--- config.mk ---
export PLATFORM = ihp-sg13g2
export DESIGN_NAME = dio_sdram_packer
export DESIGN_NICKNAME = d
export VERILOG_FILES = /design/src/rtl/dio_sdram_packer.sv
export SDC_FILE = /design/constraint.sdc
export NUM_CORES = 1
export LEC_CHECK = 0
export BUFFER_PORTS_ARGS = -buffer_cell sg13g2_buf_2
export CAP_MARGIN = 20
export CORE_UTILIZATION = 28
export CTS_CLUSTER_DIAMETER = 40
export DETAILED_ROUTE_END_ITERATION = 12
export REMOVE_ABC_BUFFERS = 1
export SLEW_MARGIN = 40
export SYNTH_ARGS = -nofsm -noshare
export SYNTH_HDL_FRONTEND = slang
export SYNTH_SLANG_ARGS = --single-unit
--- constraint.sdc ---
create_clock -name clk_sys -period 3 [get_ports clk_sys]
set_input_delay 0.45 -clock clk_sys [delete_from_list [all_inputs] [get_ports clk_sys]]
set_output_delay 0.45 -clock clk_sys [all_outputs]
set_load 0.05 [all_outputs]
--- src/rtl/dio_sdram_packer.sv ---
// Packs the ioctl download byte stream into little-endian 16-bit words and
// writes them to a 16-bit memory port through a small word FIFO.
module dio_sdram_packer #(
  parameter int unsigned FIFO_DEPTH = 4,
  parameter logic [23:0] WORD_BASE  = 24'd0
) (
  input  logic        clk_sys,
  input  logic        reset,
  input  logic        ioctl_download,
  input  logic        ioctl_wr,
  input  logic [24:0] ioctl_addr,
  input  logic [7:0]  ioctl_dout,
  output logic        mem_req,
  output logic [23:0] mem_addr,
  output logic [15:0] mem_din,
  output logic [1:0]  mem_be,
  input  logic        mem_ack,
  output logic        busy,
  output logic        done,
  output logic        overflow
);

  localparam int unsigned AW = $clog2(FIFO_DEPTH);

  typedef struct packed {
    logic [23:0] waddr;
    logic [15:0] data;
    logic [1:0]  be;
  } entry_t;

  typedef enum logic [1:0] {S_IDLE, S_RUN, S_FLUSH, S_DONE} state_t;

  state_t      state;
  logic        dl_q;
  logic        pending;
  logic [7:0]  pend_byte;
  logic [23:0] pend_waddr;
  logic        hi_valid;
  logic [7:0]  hi_byte;
  logic [23:0] hi_waddr;

  entry_t      fifo_mem [FIFO_DEPTH];
  logic [AW:0] wr_ptr;
  logic [AW:0] rd_ptr;

  logic        rise_c, fall_c, active_c, wr_en_c, flush_c;
  logic        empty_c, full_c, pop_c, push_c, push_ok_c, match_c;
  logic [23:0] wr_waddr_c;
  entry_t      push_e_c;
  entry_t      head_c;

  assign rise_c     = ioctl_download & ~dl_q;
  assign fall_c     = ~ioctl_download & dl_q;
  assign active_c   = ((state == S_RUN) || (state == S_FLUSH)) && !rise_c;
  assign wr_en_c    = ioctl_wr && (state == S_RUN) && !rise_c;
  assign flush_c    = (state == S_FLUSH) && !rise_c;
  assign wr_waddr_c = ioctl_addr[24:1];
  assign match_c    = (pend_waddr == wr_waddr_c);

  assign empty_c   = (wr_ptr == rd_ptr);
  assign full_c    = (wr_ptr == {~rd_ptr[AW], rd_ptr[AW-1:0]});
  assign pop_c     = !mem_req && !empty_c;
  assign push_ok_c = push_c && (!full_c || pop_c);
  assign head_c    = fifo_mem[rd_ptr[AW-1:0]];

  // At most one FIFO push per cycle; a parked high-half byte goes first.
  always_comb begin
    push_c   = 1'b0;
    push_e_c = '0;
    if (active_c && hi_valid) begin
      push_c         = 1'b1;
      push_e_c.waddr = hi_waddr;
      push_e_c.data  = {hi_byte, 8'h00};
      push_e_c.be    = 2'b10;
    end else if (wr_en_c) begin
      if (!ioctl_addr[0]) begin
        if (pending) begin
          push_c         = 1'b1;
          push_e_c.waddr = pend_waddr;
          push_e_c.data  = {8'h00, pend_byte};
          push_e_c.be    = 2'b01;
        end
      end else if (pending && match_c) begin
        push_c         = 1'b1;
        push_e_c.waddr = pend_waddr;
        push_e_c.data  = {ioctl_dout, pend_byte};
        push_e_c.be    = 2'b11;
      end else if (pending) begin
        push_c         = 1'b1;
        push_e_c.waddr = pend_waddr;
        push_e_c.data  = {8'h00, pend_byte};
        push_e_c.be    = 2'b01;
      end else begin
        push_c         = 1'b1;
        push_e_c.waddr = wr_waddr_c;
        push_e_c.data  = {ioctl_dout, 8'h00};
        push_e_c.be    = 2'b10;
      end
    end else if (flush_c && pending) begin
      push_c         = 1'b1;
      push_e_c.waddr = pend_waddr;
      push_e_c.data  = {8'h00, pend_byte};
      push_e_c.be    = 2'b01;
    end
  end

  always_ff @(posedge clk_sys) begin
    if (push_ok_c) fifo_mem[wr_ptr[AW-1:0]] <= push_e_c;
  end

  always_ff @(posedge clk_sys) begin
    if (reset) begin
      state      <= S_IDLE;
      dl_q       <= 1'b0;
      pending    <= 1'b0;
      pend_byte  <= '0;
      pend_waddr <= '0;
      hi_valid   <= 1'b0;
      hi_byte    <= '0;
      hi_waddr   <= '0;
      wr_ptr     <= '0;
      rd_ptr     <= '0;
      mem_req    <= 1'b0;
      mem_addr   <= '0;
      mem_din    <= '0;
      mem_be     <= '0;
      busy       <= 1'b0;
      done       <= 1'b0;
      overflow   <= 1'b0;
    end else begin
      dl_q <= ioctl_download;
      done <= 1'b0;

      if (push_ok_c) wr_ptr <= wr_ptr + (AW+1)'(1);
      else if (push_c) overflow <= 1'b1;
      if (pop_c) rd_ptr <= rd_ptr + (AW+1)'(1);

      if (mem_req && mem_ack) begin
        mem_req <= 1'b0;
      end else if (pop_c) begin
        mem_req  <= 1'b1;
        mem_addr <= head_c.waddr + WORD_BASE;
        mem_din  <= head_c.data;
        mem_be   <= head_c.be;
      end

      // Byte assembly; mirrors the push selection above.
      if (active_c && hi_valid) hi_valid <= 1'b0;
      if (wr_en_c) begin
        if (!ioctl_addr[0]) begin
          pending    <= 1'b1;
          pend_byte  <= ioctl_dout;
          pend_waddr <= wr_waddr_c;
        end else if (pending && match_c) begin
          pending <= 1'b0;
        end else if (pending || hi_valid) begin
          pending  <= 1'b0;
          hi_valid <= 1'b1;
          hi_byte  <= ioctl_dout;
          hi_waddr <= wr_waddr_c;
        end
      end else if (flush_c && pending && !hi_valid) begin
        pending <= 1'b0;
      end

      if (rise_c) begin
        state    <= S_RUN;
        busy     <= 1'b1;
        overflow <= 1'b0;
        pending  <= 1'b0;
        hi_valid <= 1'b0;
      end else begin
        case (state)
          S_RUN:   if (fall_c) state <= S_FLUSH;
          S_FLUSH: if (!pending && !hi_valid && empty_c && !mem_req) begin
            state <= S_DONE;
            done  <= 1'b1;
            busy  <= 1'b0;
          end
          S_DONE:  state <= S_IDLE;
          default: state <= S_IDLE;
        endcase
      end
    end
  end

endmodule

# Word-level counts from Yosys, hierarchy flattened
# Memory sizes are Yosys's and may differ from the RTL's. A register that Yosys moved wholly into a read port is not among the register bits.
# Cells that the tools add are included.
dict set report classes {
  n_eq_ne 10
  n_mux 32
  bitwise_logic 10
  n_reduce_logical 37
  addsub 2
}
# operator count
set ops {}
lappend ops {{$mux 42} 7}
lappend ops {{$eq 24x24->1} 1}
lappend ops {{$mux 1} 22}
lappend ops {{$logic_and 1x1->1} 14}
lappend ops {{$reduce_and 2->1} 7}
lappend ops {{$not 1->1} 8}
lappend ops {{$add 3x1->3 const B} 2}
lappend ops {{$eq 3x3->1} 2}
lappend ops {{$logic_not 1->1} 6}
lappend ops {{$reduce_bool 2->1} 3}
lappend ops {{$mux 2} 2}
lappend ops {{$ne 4x2->1 const B} 1}
lappend ops {{$pmux 2 s2} 1}
lappend ops {{$reduce_and 4->1} 1}
lappend ops {{$reduce_or 2->1} 2}
lappend ops {{$logic_or 1x1->1} 3}
lappend ops {{$ne 3x2->1 const B} 1}
lappend ops {{$ne 3x3->1 const B} 1}
lappend ops {{$reduce_or 3->1} 1}
lappend ops {{$and 1x1->1} 2}
lappend ops {{$eq 2x1->1 const B} 1}
lappend ops {{$eq 2x2->1 const B} 1}
lappend ops {{$ne 2x1->1 const B} 1}
lappend ops {{$ne 2x2->1 const B} 1}
dict set report totals {
  register_bits 79
  ram_bits 168
  memories 1
}
# name depth width rd rd_clocked_by_memory_dff wr line_no
set memory_table {}
lappend memory_table {fifo_mem 4 42 1 1 1 42} ;# entry_t fifo_mem [FIFO_DEPTH];

# Longest topological paths before layout
# Gate-level depths: netlist (run 1).
dict set report logic_depth {
  depth_word 11
  depth_mapped 12
  mapped_depth_nobuf 6
}

# Least setup slack after synthesis (run 1)
# OpenSTA, ideal clock, no wires.
dict set report synth_path {
  kind {input port to flip-flop}
  from {input ioctl_addr[24]}
  to {register hi_waddr[10]}
  stages 8
  n_path_buf 2
  t_arrival_ns 1.491
  required_ns 2.878
  slack_ns 1.386
  path_cell_list {xor2_1 -> nor4_1 -> nand4_1 -> o21ai_1 -> buf_2 -> buf_8 -> mux2_1 -> nor2b_1}
}
dict set report synth_between {
  elab_chain_cells 4
}
# item line_no
set synth_lines {}
lappend synth_lines {{start: declaration} 11} ;# input logic [24:0] ioctl_addr,
lappend synth_lines {{$eq 24x24->1} 58} ;# assign match_c = (pend_waddr == wr_waddr_c);
lappend synth_lines {{$logic_and 1x1->1} 154} ;# end else if (pending && match_c) begin
lappend synth_lines {{$not 1->1 (no line)} -}
lappend synth_lines {{$reduce_and 4->1 (no line)} -}
lappend synth_lines {{end signal: assignment} 160} ;# hi_waddr <= wr_waddr_c;
lappend synth_lines {{end: declaration} 40} ;# logic [23:0] hi_waddr;
# No other way between the ends.
# A chain may end at the register's enable or synchronous reset.

# Final worst setup path (run 1)
dict set report layout_path {
  from {input ioctl_addr[21]}
  to {register hi_byte[7]}
}
dict set report layout_between {
  elab_chain_cells 4
}
# item line_no
set layout_lines {}
lappend layout_lines {{$eq 24x24->1} 58}
lappend layout_lines {{$logic_and 1x1->1} 154}
lappend layout_lines {{$not 1->1 (no line)} -}
lappend layout_lines {{$reduce_and 4->1 (no line)} -}
lappend layout_lines {{end signal: assignment} 159} ;# hi_byte <= ioctl_dout;
lappend layout_lines {{end: declaration} 39} ;# logic [7:0] hi_byte;
# No other way between the ends.

==> results of run 1 <==
[registers in the layout, indices dropped and copies added, names as in the netlist, 2 cells and up]
name        cells
rd_ptr          3
mem_din        16
mem_addr       24
state           2
hi_waddr       24
mem_be          2
hi_byte         8
wr_ptr          3
pend_waddr     24
fifo_mem      168
pend_byte       8
[final timing paths]
path                          end             from  depth (start not counted)
setup / recovery       hi_byte[7]   ioctl_addr[21]                         10
setup reg to reg       hi_byte[7]   pend_waddr[20]                          9
hold / removal    fifo_mem[2][25]  fifo_mem[2][25]                          2
hold reg to reg   fifo_mem[2][25]  fifo_mem[2][25]                          2
[power groups by stage]
stage          registers, W  clock network (W)  logic [W]
2_1_floorplan       0.00543                  0   0.000526
3_3_place_gp        0.00536                  0   0.000769
3_5_place_dp        0.00536                  0   0.000776
4_1_cts             0.00532            0.00592   0.000777
5_1_grt             0.00533            0.00610   0.000833
6_report            0.00532            0.00588   0.000771
[cells by family (layout without fill, tap and decap cells)]
kind of cell | after synthesis | count (layout) | synth area share, %
buf+inv | 103 | 340 | 4.64
other cells | 1 | 289 | 0.0295
xor+xnor | 34 | 34 | 2.01
mux | 114 | 114 | 11.8
simple gates | 412 | 412 | 13.6
compound gates | 257 | 257 | 10.4
flops | 289 | 289 | 57.6
[stage by stage]
step	setup slack [ps]	setup TNS, ps	power (W)	cell area (um2)
after detailed placement	312	0	0.00614	27300
final	744	0	0.0120	31500
after CTS	640	0	0.0120	31500
after global routing	458	0	0.0123	31500
after floorplan	-1310	-81640	0.00595	25600
after global placement	295	0	0.00613	27300
[per-layer routing]
metal / global-route usage, % / vias up
Metal5: 0 / -
Metal4: 0 / 0
Metal3: 9.55 / 99
Metal2: 14.2 / 4428
Metal1: - / 5218
[worst reg2reg max path, stage by stage, from the launching register on]
cell and delay [ps]:
dfrbpq_1 190, xor2_1 110, nor4_1 370, buf_1 160, nand4_1 330, o21ai_1 210
buf_2 180, buf_1 240, mux2_1 210, nor2b_1 80
[cell usage in the layout, fill, tap and decap left out]
cell / netlist / layout
a21o_1: 10 / 10
a21o_2: 8 / 8
a21oi_1: 82 / 82
a221oi_1: 25 / 25
a22oi_1: 1 / 1
and2_1: 9 / 9
and3_1: 25 / 25
and4_1: 1 / 1
buf_1: 51 / 127
buf_16: 3 / 83
buf_2: 25 / 86
buf_8: 12 / 8
dfrbpq_1: 289 / 289
inv_1: 5 / 13
inv_2: 0 / 14
inv_4: 1 / 9
mux2_1: 72 / 72
mux4_1: 42 / 42
nand2_1: 291 / 291
nand2b_1: 8 / 8
nand3_1: 5 / 5
nand3b_1: 3 / 3
nand4_1: 3 / 3
nor2_1: 13 / 13
nor2b_1: 37 / 37
nor2b_2: 1 / 1
nor3_1: 4 / 4
nor3_2: 1 / 1
nor4_1: 6 / 6
nor4_2: 1 / 1
o21ai_1: 131 / 131
or2_1: 2 / 2
or3_1: 1 / 1
or4_1: 1 / 1
tiehi: 1 / 289
xnor2_1: 2 / 2
xor2_1: 32 / 32
[area by class of cell]
cell class	count	area (um2)
Fill cell	5421	55700
Sequential cell	289	14200
Multi-Input combinational cell	817	9290
Clock buffer	91	3950
Tie cell	289	2100
Timing Repair Buffer	213	1700
Clock inverter	30	232
Inverter	6	38.1
==> results.md, run 1 <==
* Status: finished with violations
* Failing checks: max-fanout violations
* Layout cell share with drive strength beyond 1 at 12.2%
* Maximum vdd ir drop at 6.04 mV
* CTS max path bufs at 3
* N_diodes at 0
* Rel. slew slack at 77.4%
* DR WL/cell at 28.3 um
* Int Power at 0.00994 W
* Synth area leader: dfrbpq_1
* Area growth syn-to-layout at 27.9%
* Core area at 87200 um2
* Maximum fanout along the worst path at 8
* Slew Viols, Final at 0
* HP Class: reg -> reg
* Buffers on Ports at 83
* Mapped Avg Cell Area at 20.3 um2
* First-pass GRT wire length at 75.5 mm
* Register area share after synthesis at 57.6%
* Main synth FF type: dfrbpq_1
* Synth cell count leaders: nand2_1 (291), dfrbpq_1 (289), o21ai_1 (131), a21oi_1 (82), mux2_1 (72)
* Fin crit share at 75.2%
* Total track usage at 5.83%
* Seq pwr share at 44.4%
* Crit path capture type: register
* Cells after synthesis at 1210
* Taps Inserted at 0
* Hold Buf Count CTS at 0
* CP bufs+invs at 4
* Yosys top cell area share at 57.6%
* CTS Sinks at 289
* WP data required at 3180 ps
* Power Dens Cells at 381 nW/um2
* Top sig layer: Metal4
* CP Data Arrival Time at 2430 ps
* Die height at 331 um
* Sw power at 0.00203 W
* Antenna Violating Nets Remaining at 0
* Clock Latency Late Sink at 310 ps
* # rows at 78
* Grt total ovfl at 0
* Metal2 Wirelength at 26.5 mm
* Final setup fails at 0
* Initial Utilization at 28.2%
* Gpl congestion at 0.473
* Via density at 5.62
* Cell area after synthesis at 24600 um2
* DP Wirelength at 37.4 mm
* Unrepaired setup endpoints after global routing: false
* Setup Fix Bufs, Post-CTS at 0
* DRC viols at 0
* Slew @ Worst Pin at 567 ps
* Cell Chain, Critical Path: buf_2 -> xor2_1 -> nor4_1 -> buf_1 -> nand4_1 -> o21ai_1 -> buf_2 -> buf_1 -> mux2_1 -> nor2b_1
* Root Driver: buf_16
* Antenna violations before repair at 0
* Max incr delay on CP at 370 ps
* H-tree depth at 4
* Ys Warns at 1
* Crit-path leading delay family: simple AND/OR/NAND/NOR gates
* Sw Ratio at 16.9%
* Clk pwr share at 49.1%
* Vias in the first global route at 10413
* Placed cell count at 1614
* Combinational Power Share at 6.4%
* Router iterations before antenna repair at 6
* DRT iter0 DRCs at 510
* Yosys reg bits at 289
* Fmax at 443 MHz
* Die Wd at 331 um
* Flop2flop setup slack at 780 ps
* Hold Fails Final Rpt at 0
* CTS buffer count at 78
* Routed vias at 9745
* Drt total wl at 49.0 mm
* CTS tree: built
* Distinct cells, synth at 37
* Setup crit start kind: input pin
* Slowest stage cell, crit path: nor4_1
* Metal3 wire length at 22.0 mm
* CP Class: in -> reg
* Minimum clock period at 2260 ps
* Largest net degree at the start of global routing at 17
* Max Cap Viol at 0
* Area contributors post-synth: dfrbpq_1 (58%), nand2_1 (8.6%), mux4_1 (6.5%)
* Most frequent cell after synthesis: nand2_1
* Post-CTS resize count at 0
* Max-fanout violation count at 1
* Leak pwr at 3680 nW
* Die area at 110000 um2
* Worst Skew at 7.96 ps
* Hold slack at 281 ps
* Clock slew at reported path FFs at 20 ps
* Metal4 wire len at 574 um
* Fin cells at 1735
* I/O pin cnt at 84
* Final Util at 36.1%
* Nets@finish at 1732
No activity file was read; power rests on OpenSTA's default activity.
==> inputs of run 2 (changes only) <==
==> constraint.sdc (replaced) <==
create_clock -name clk_sys -period 1.9 [get_ports clk_sys]
set_input_delay 0.285 -clock clk_sys [delete_from_list [all_inputs] [get_ports clk_sys]]
set_output_delay 0.285 -clock clk_sys [all_outputs]
set_load 0.05 [all_outputs]
==> results.md, run 2 (synthesis gave the netlist of run 1 again) <==
* CP Data Arrival Time at 1990 ps
* Antenna violations before repair at 0
* Worst Skew at 7.38 ps
* WHS Endpoint: dl_q
* Worst setup path startpoint: pend_waddr[16]
* Total track usage at 5.84%
* Die height at 331 um
* WP data required at 2090 ps
* Initial Utilization at 28.2%
* Taps Inserted at 0
* DRT iter0 DRCs at 430
* Commonest non-fill, non-tap cell in the layout: nand2_1
* CTS tree: built
* Flop2flop setup slack at 100 ps
* Routed vias at 9789
* DRC viols at 0
* Drt total wl at 49.0 mm
* Setup crit start kind: register
* Failing checks: max-fanout violations
* Clock Latency Late Sink at 310 ps
* H-tree depth at 4
* DR WL/cell at 27.8 um
* Worst r2r path cells at 8
* First-pass GRT wire length at 75.6 mm
* Clock slew at reported path FFs at 20 ps
* CTS max path bufs at 3
* Buffers on Ports at 83
* Hold slack at 162 ps
* Minimum clock period at 1800 ps
* Vias in the first global route at 10496
* Root Driver: buf_16
* Hold Fails Final Rpt at 0
* Fmax at 554 MHz
* N_diodes at 0
* Hold path start: ioctl_download
* Router iterations before antenna repair at 4
* Max Cap Viol at 0
* Crit path capture type: register
* Slew @ Worst Pin at 432 ps
* CTS Sinks at 289
* # rows at 78
* Leak pwr at 3650 nW
* Hold Path Depth at 2
* DP Wirelength at 37.5 mm
* Max-fanout violation count at 1
* Nets@finish at 1762
* CTS buffer count at 74
* Final setup TNS at 0 ps
* Maximum fanout along the worst path at 4
* Final-layout fill cell count at 5405
* Grt total ovfl at 0
* Largest net degree at the start of global routing at 17
* Die area at 110000 um2
* Area growth syn-to-layout at 30.6%
* Antenna Violating Nets Remaining at 0
* Core area at 87200 um2
* Number of flip-flops in the largest register at 168
* Reg-to-reg endpoint: hi_waddr[11]
* Fin cells at 1765
* Rel. slew slack at 82.8%
* Placed cell count at 1646
* Final setup fails at 0
* Status: finished with violations
* HP Class: in -> reg
* Power Dens Cells at 596 nW/um2
* Maximum vdd ir drop at 14.3 mV
* Die Wd at 331 um
* I/O pin cnt at 84
* R2r startpoint: pend_waddr[16]
* Layout cell share with drive strength beyond 1 at 14.4%
* Gpl congestion at 0.476
* Unrepaired setup endpoints after global routing: false
* Via density at 5.55
* Most used cells in the layout excluding fill and tap cells: nand2_1 (291), tiehi (289), dfrbpq_1 (288)
* CP Class: reg -> reg
* Slew Viols, Final at 0
* Fin crit share at 95.0%
* Total power at 0.0192 W
## run 2: cell count changes in the layout (fill, tap and decap cells not counted), sizes merged
cell	delta
inv	-9
buf	+39
## run 2: power by group
part | switching (W) | internal [W]
clock network | 0.00254 | 0.00695
registers | 0.0000435 | 0.00835
logic | 0.000604 | 0.000668
## run 2: worst max-delay path: stages (launching register included)
cell and delay (ps):
dfrbpq_1 200, xor2_1 110, nor4_1 380, nand3_1 250, o21ai_1 220, buf_2 170, buf_1 120, mux2_1 170
nor2b_1 70
## run 2: final cells by class
cell class / count / area (um2) / share of cell area (%)
flip-flops and latches: 289 / 14200 / 44.1
clock inverters: 21 / 152 / 0.474
tie cells: 289 / 2100 / 6.53
clock buffers: 96 / 4120 / 12.8
repair buffers: 247 / 2260 / 7.02
multi-input cells: 817 / 9310 / 29.0
inverters: 6 / 38.1 / 0.119
## run 2: stage by stage
step	utilization (%)	setup WS [ps]	instance area, um2
floorplan	-	-2410	25600
global placement	31.9	-389	27800
detailed placement	31.9	-331	27800
CTS	36.8	108	32100
global route	36.9	5.13	32100
finish	36.9	95.2	32100
## run 2: worst max path at each step
stage                      to  slack (ps)  cells after the start
2_1_floorplan  fifo_mem[3][1]       -2410                      5
3_3_place_gp      hi_waddr[4]        -390                     10
3_5_place_dp      hi_waddr[4]        -330                     10
4_1_cts          hi_waddr[23]         110                      9
5_1_grt          hi_waddr[23]           5                      9
6_report         hi_waddr[11]         100                      8
## run 2: per-layer routing
| metal | up-vias | GRT usage, % | wire length (um) |
|---|---|---|---|
| Metal4 | 0 | 0 | 511 |
| Metal5 | - | 0 | 0 |
| Metal2 | 4440 | 14.4 | 26700 |
| Metal3 | 88 | 9.45 | 21800 |
| Metal1 | 5261 | - | - |
## run 2: timing repair
action	in CTS	in global routing
setup buffers	0	2
pin swaps	0	4
hold buffers	0	0
resized for setup	2	2
setup endpoints to repair	64	35
==> inputs of run 3 (changes only) <==
--- a/config.mk
+++ b/config.mk
@@ -7,9 +7,10 @@
 export LEC_CHECK = 0
 export BUFFER_PORTS_ARGS = -buffer_cell sg13g2_buf_2
 export CAP_MARGIN = 20
-export CORE_UTILIZATION = 28
+export CORE_UTILIZATION = 54
 export CTS_CLUSTER_DIAMETER = 40
 export DETAILED_ROUTE_END_ITERATION = 12
+export PLACE_DENSITY = 0.78
 export REMOVE_ABC_BUFFERS = 1
 export SLEW_MARGIN = 40
 export SYNTH_ARGS = -nofsm -noshare
==> results.md, run 3 (synthesis gave the netlist of run 1 again) <==
* Unrepaired setup endpoints after global routing: false
* Final WS setup at 143 ps
* Reg-to-reg endpoint: hi_byte[2]
* Worst r2r path cells at 9
* R2r startpoint: pend_waddr[23]
* Total track usage at 9.72%
* Rel. slew slack at 82.5%
* Initial Utilization at 54.5%
* Die Wd at 248 um
* First-pass GRT wire length at 71.2 mm
* Placed cell count at 1642
* CTS Sinks at 289
* Status: completed
* Hold path start: ioctl_download
* Final setup fails at 0
* Clock Latency Late Sink at 330 ps
* WP data required at 2110 ps
* Final setup TNS at 0 ps
* Antenna violations before repair at 0
* DP Wirelength at 33.5 mm
* Grt total ovfl at 0
* DRC viols at 0
* Fin crit share at 92.5%
* Taps Inserted at 0
* Max Cap Viol at 0
* Setup Fix Bufs, Post-CTS at 0
* Number of flip-flops in the largest register at 168
* Area growth syn-to-layout at 27.6%
* Worst Skew at 4.45 ps
* Die area at 61700 um2
* Flop2flop setup slack at 140 ps
* Routed vias at 9980
* Maximum vdd ir drop at 12.2 mV
* Minimum clock period at 1760 ps
* Core area at 45100 um2
* Root Driver: buf_8
* Buffers on Ports at 83
* I/O pin cnt at 84
* Hold slack at 140 ps
* Antenna Violating Nets Remaining at 0
* # rows at 56
* Leak pwr at 1090 nW
* Hold Fails Final Rpt at 0
* CTS max path bufs at 3
* CP Class: reg -> reg
* Crit path capture type: register
* CP Data Arrival Time at 1960 ps
* DR WL/cell at 25.8 um
* Die height at 248 um
* Hold Path Depth at 2
* Gpl congestion at 0.479
* Maximum fanout along the worst path at 8
* WHS Endpoint: dl_q
* Nets@finish at 1745
* DRT iter0 DRCs at 563
* Slew Viols, Final at 0
* Fin cells at 1752
* Setup crit start kind: register
* H-tree depth at 3
* Commonest non-fill, non-tap cell in the layout: nand2_1
* Vias in the first global route at 10412
* Max-fanout violation count at 0
* Fmax at 569 MHz
* Slew @ Worst Pin at 438 ps
* Power Dens Cells at 561 nW/um2
* N_diodes at 0
* Largest net degree at the start of global routing at 9
* HP Class: in -> reg
* Clock slew at reported path FFs at 30 ps
* Layout cell share with drive strength beyond 1 at 13.7%
* Drt total wl at 45.2 mm
* Post-CTS resize count at 0
* CTS buffer count at 63
* Worst slack, placed at -88.8 ps
* Hold Buf Count CTS at 0
* Most used cells in the layout excluding fill and tap cells: nand2_1 (291), dfrbpq_1 (289), tiehi (289)
* Via density at 5.70
* CTS tree: built
* Router iterations before antenna repair at 5
==> run 3: cell types whose count changed in the layout (fill, tap and decap cells not counted), moves of 2 or more <==
cell and change:
buf_4 +13, inv_2 +5, buf_1 +2, buf_16 -23, buf_2 -19, inv_1 -2
buf_8 +10
==> run 3: area by class of cell <==
cell class,instances,area (um2)
clock buffer,85,3380
clock inverter,25,189
fill,1957,13700
inverter,6,38.1
multi-input combinational,817,9300
sequential,289,14200
tie,289,2100
timing repair buffer,241,2220
==> run 3: critical path: stages (launching register included) <==
cell and delay (ps):
dfrbpq_1 200, xor2_1 130, nor4_1 290, nand4_1 240
buf_1 140, o21ai_1 140, buf_2 150, buf_8 110
mux2_1 160, nor2b_1 80
==> run 3: power by group <==
group / switching, W / internal (W) / total (W)
clock network: 0.00229 / 0.00569 / 0.00798
logic: 0.000600 / 0.000655 / 0.00126
registers: 0.0000366 / 0.00834 / 0.00838
total: 0.00292 / 0.0147 / 0.0176
==> run 3: worst max-delay path by stage <==
| stage | depth (start not counted) | end | from |
|---|---|---|---|
| final | 9 | hi_byte[2] | pend_waddr[23] |
| after global routing | 9 | hi_waddr[17] | pend_waddr[2] |
| after CTS | 10 | hi_waddr[17] | pend_waddr[7] |
| after detailed placement | 11 | hi_waddr[20] | ioctl_addr[8] |
| after global placement | 11 | hi_byte[5] | ioctl_addr[8] |
| after floorplan | 5 | fifo_mem[3][1] | rd_ptr[0] |
==> run 3: metrics by stage <==
step,cell area (um2),power [W],util [%]
2_1_floorplan,25600,0.00940,-
3_3_place_gp,27800,0.00968,61.6
3_5_place_dp,27800,0.00969,61.6
4_1_cts,31400,0.0176,69.5
5_1_grt,31400,0.0180,69.6
6_report,31400,0.0176,69.6
==> run 3: routing by layer <==
metal	wire (um)	track usage [%]	part of all wire, %
Metal2	25200	25.0	56
Metal3	18800	14.8	42
Metal5	41	0	0.091
Metal4	1140	0.0916	2.5
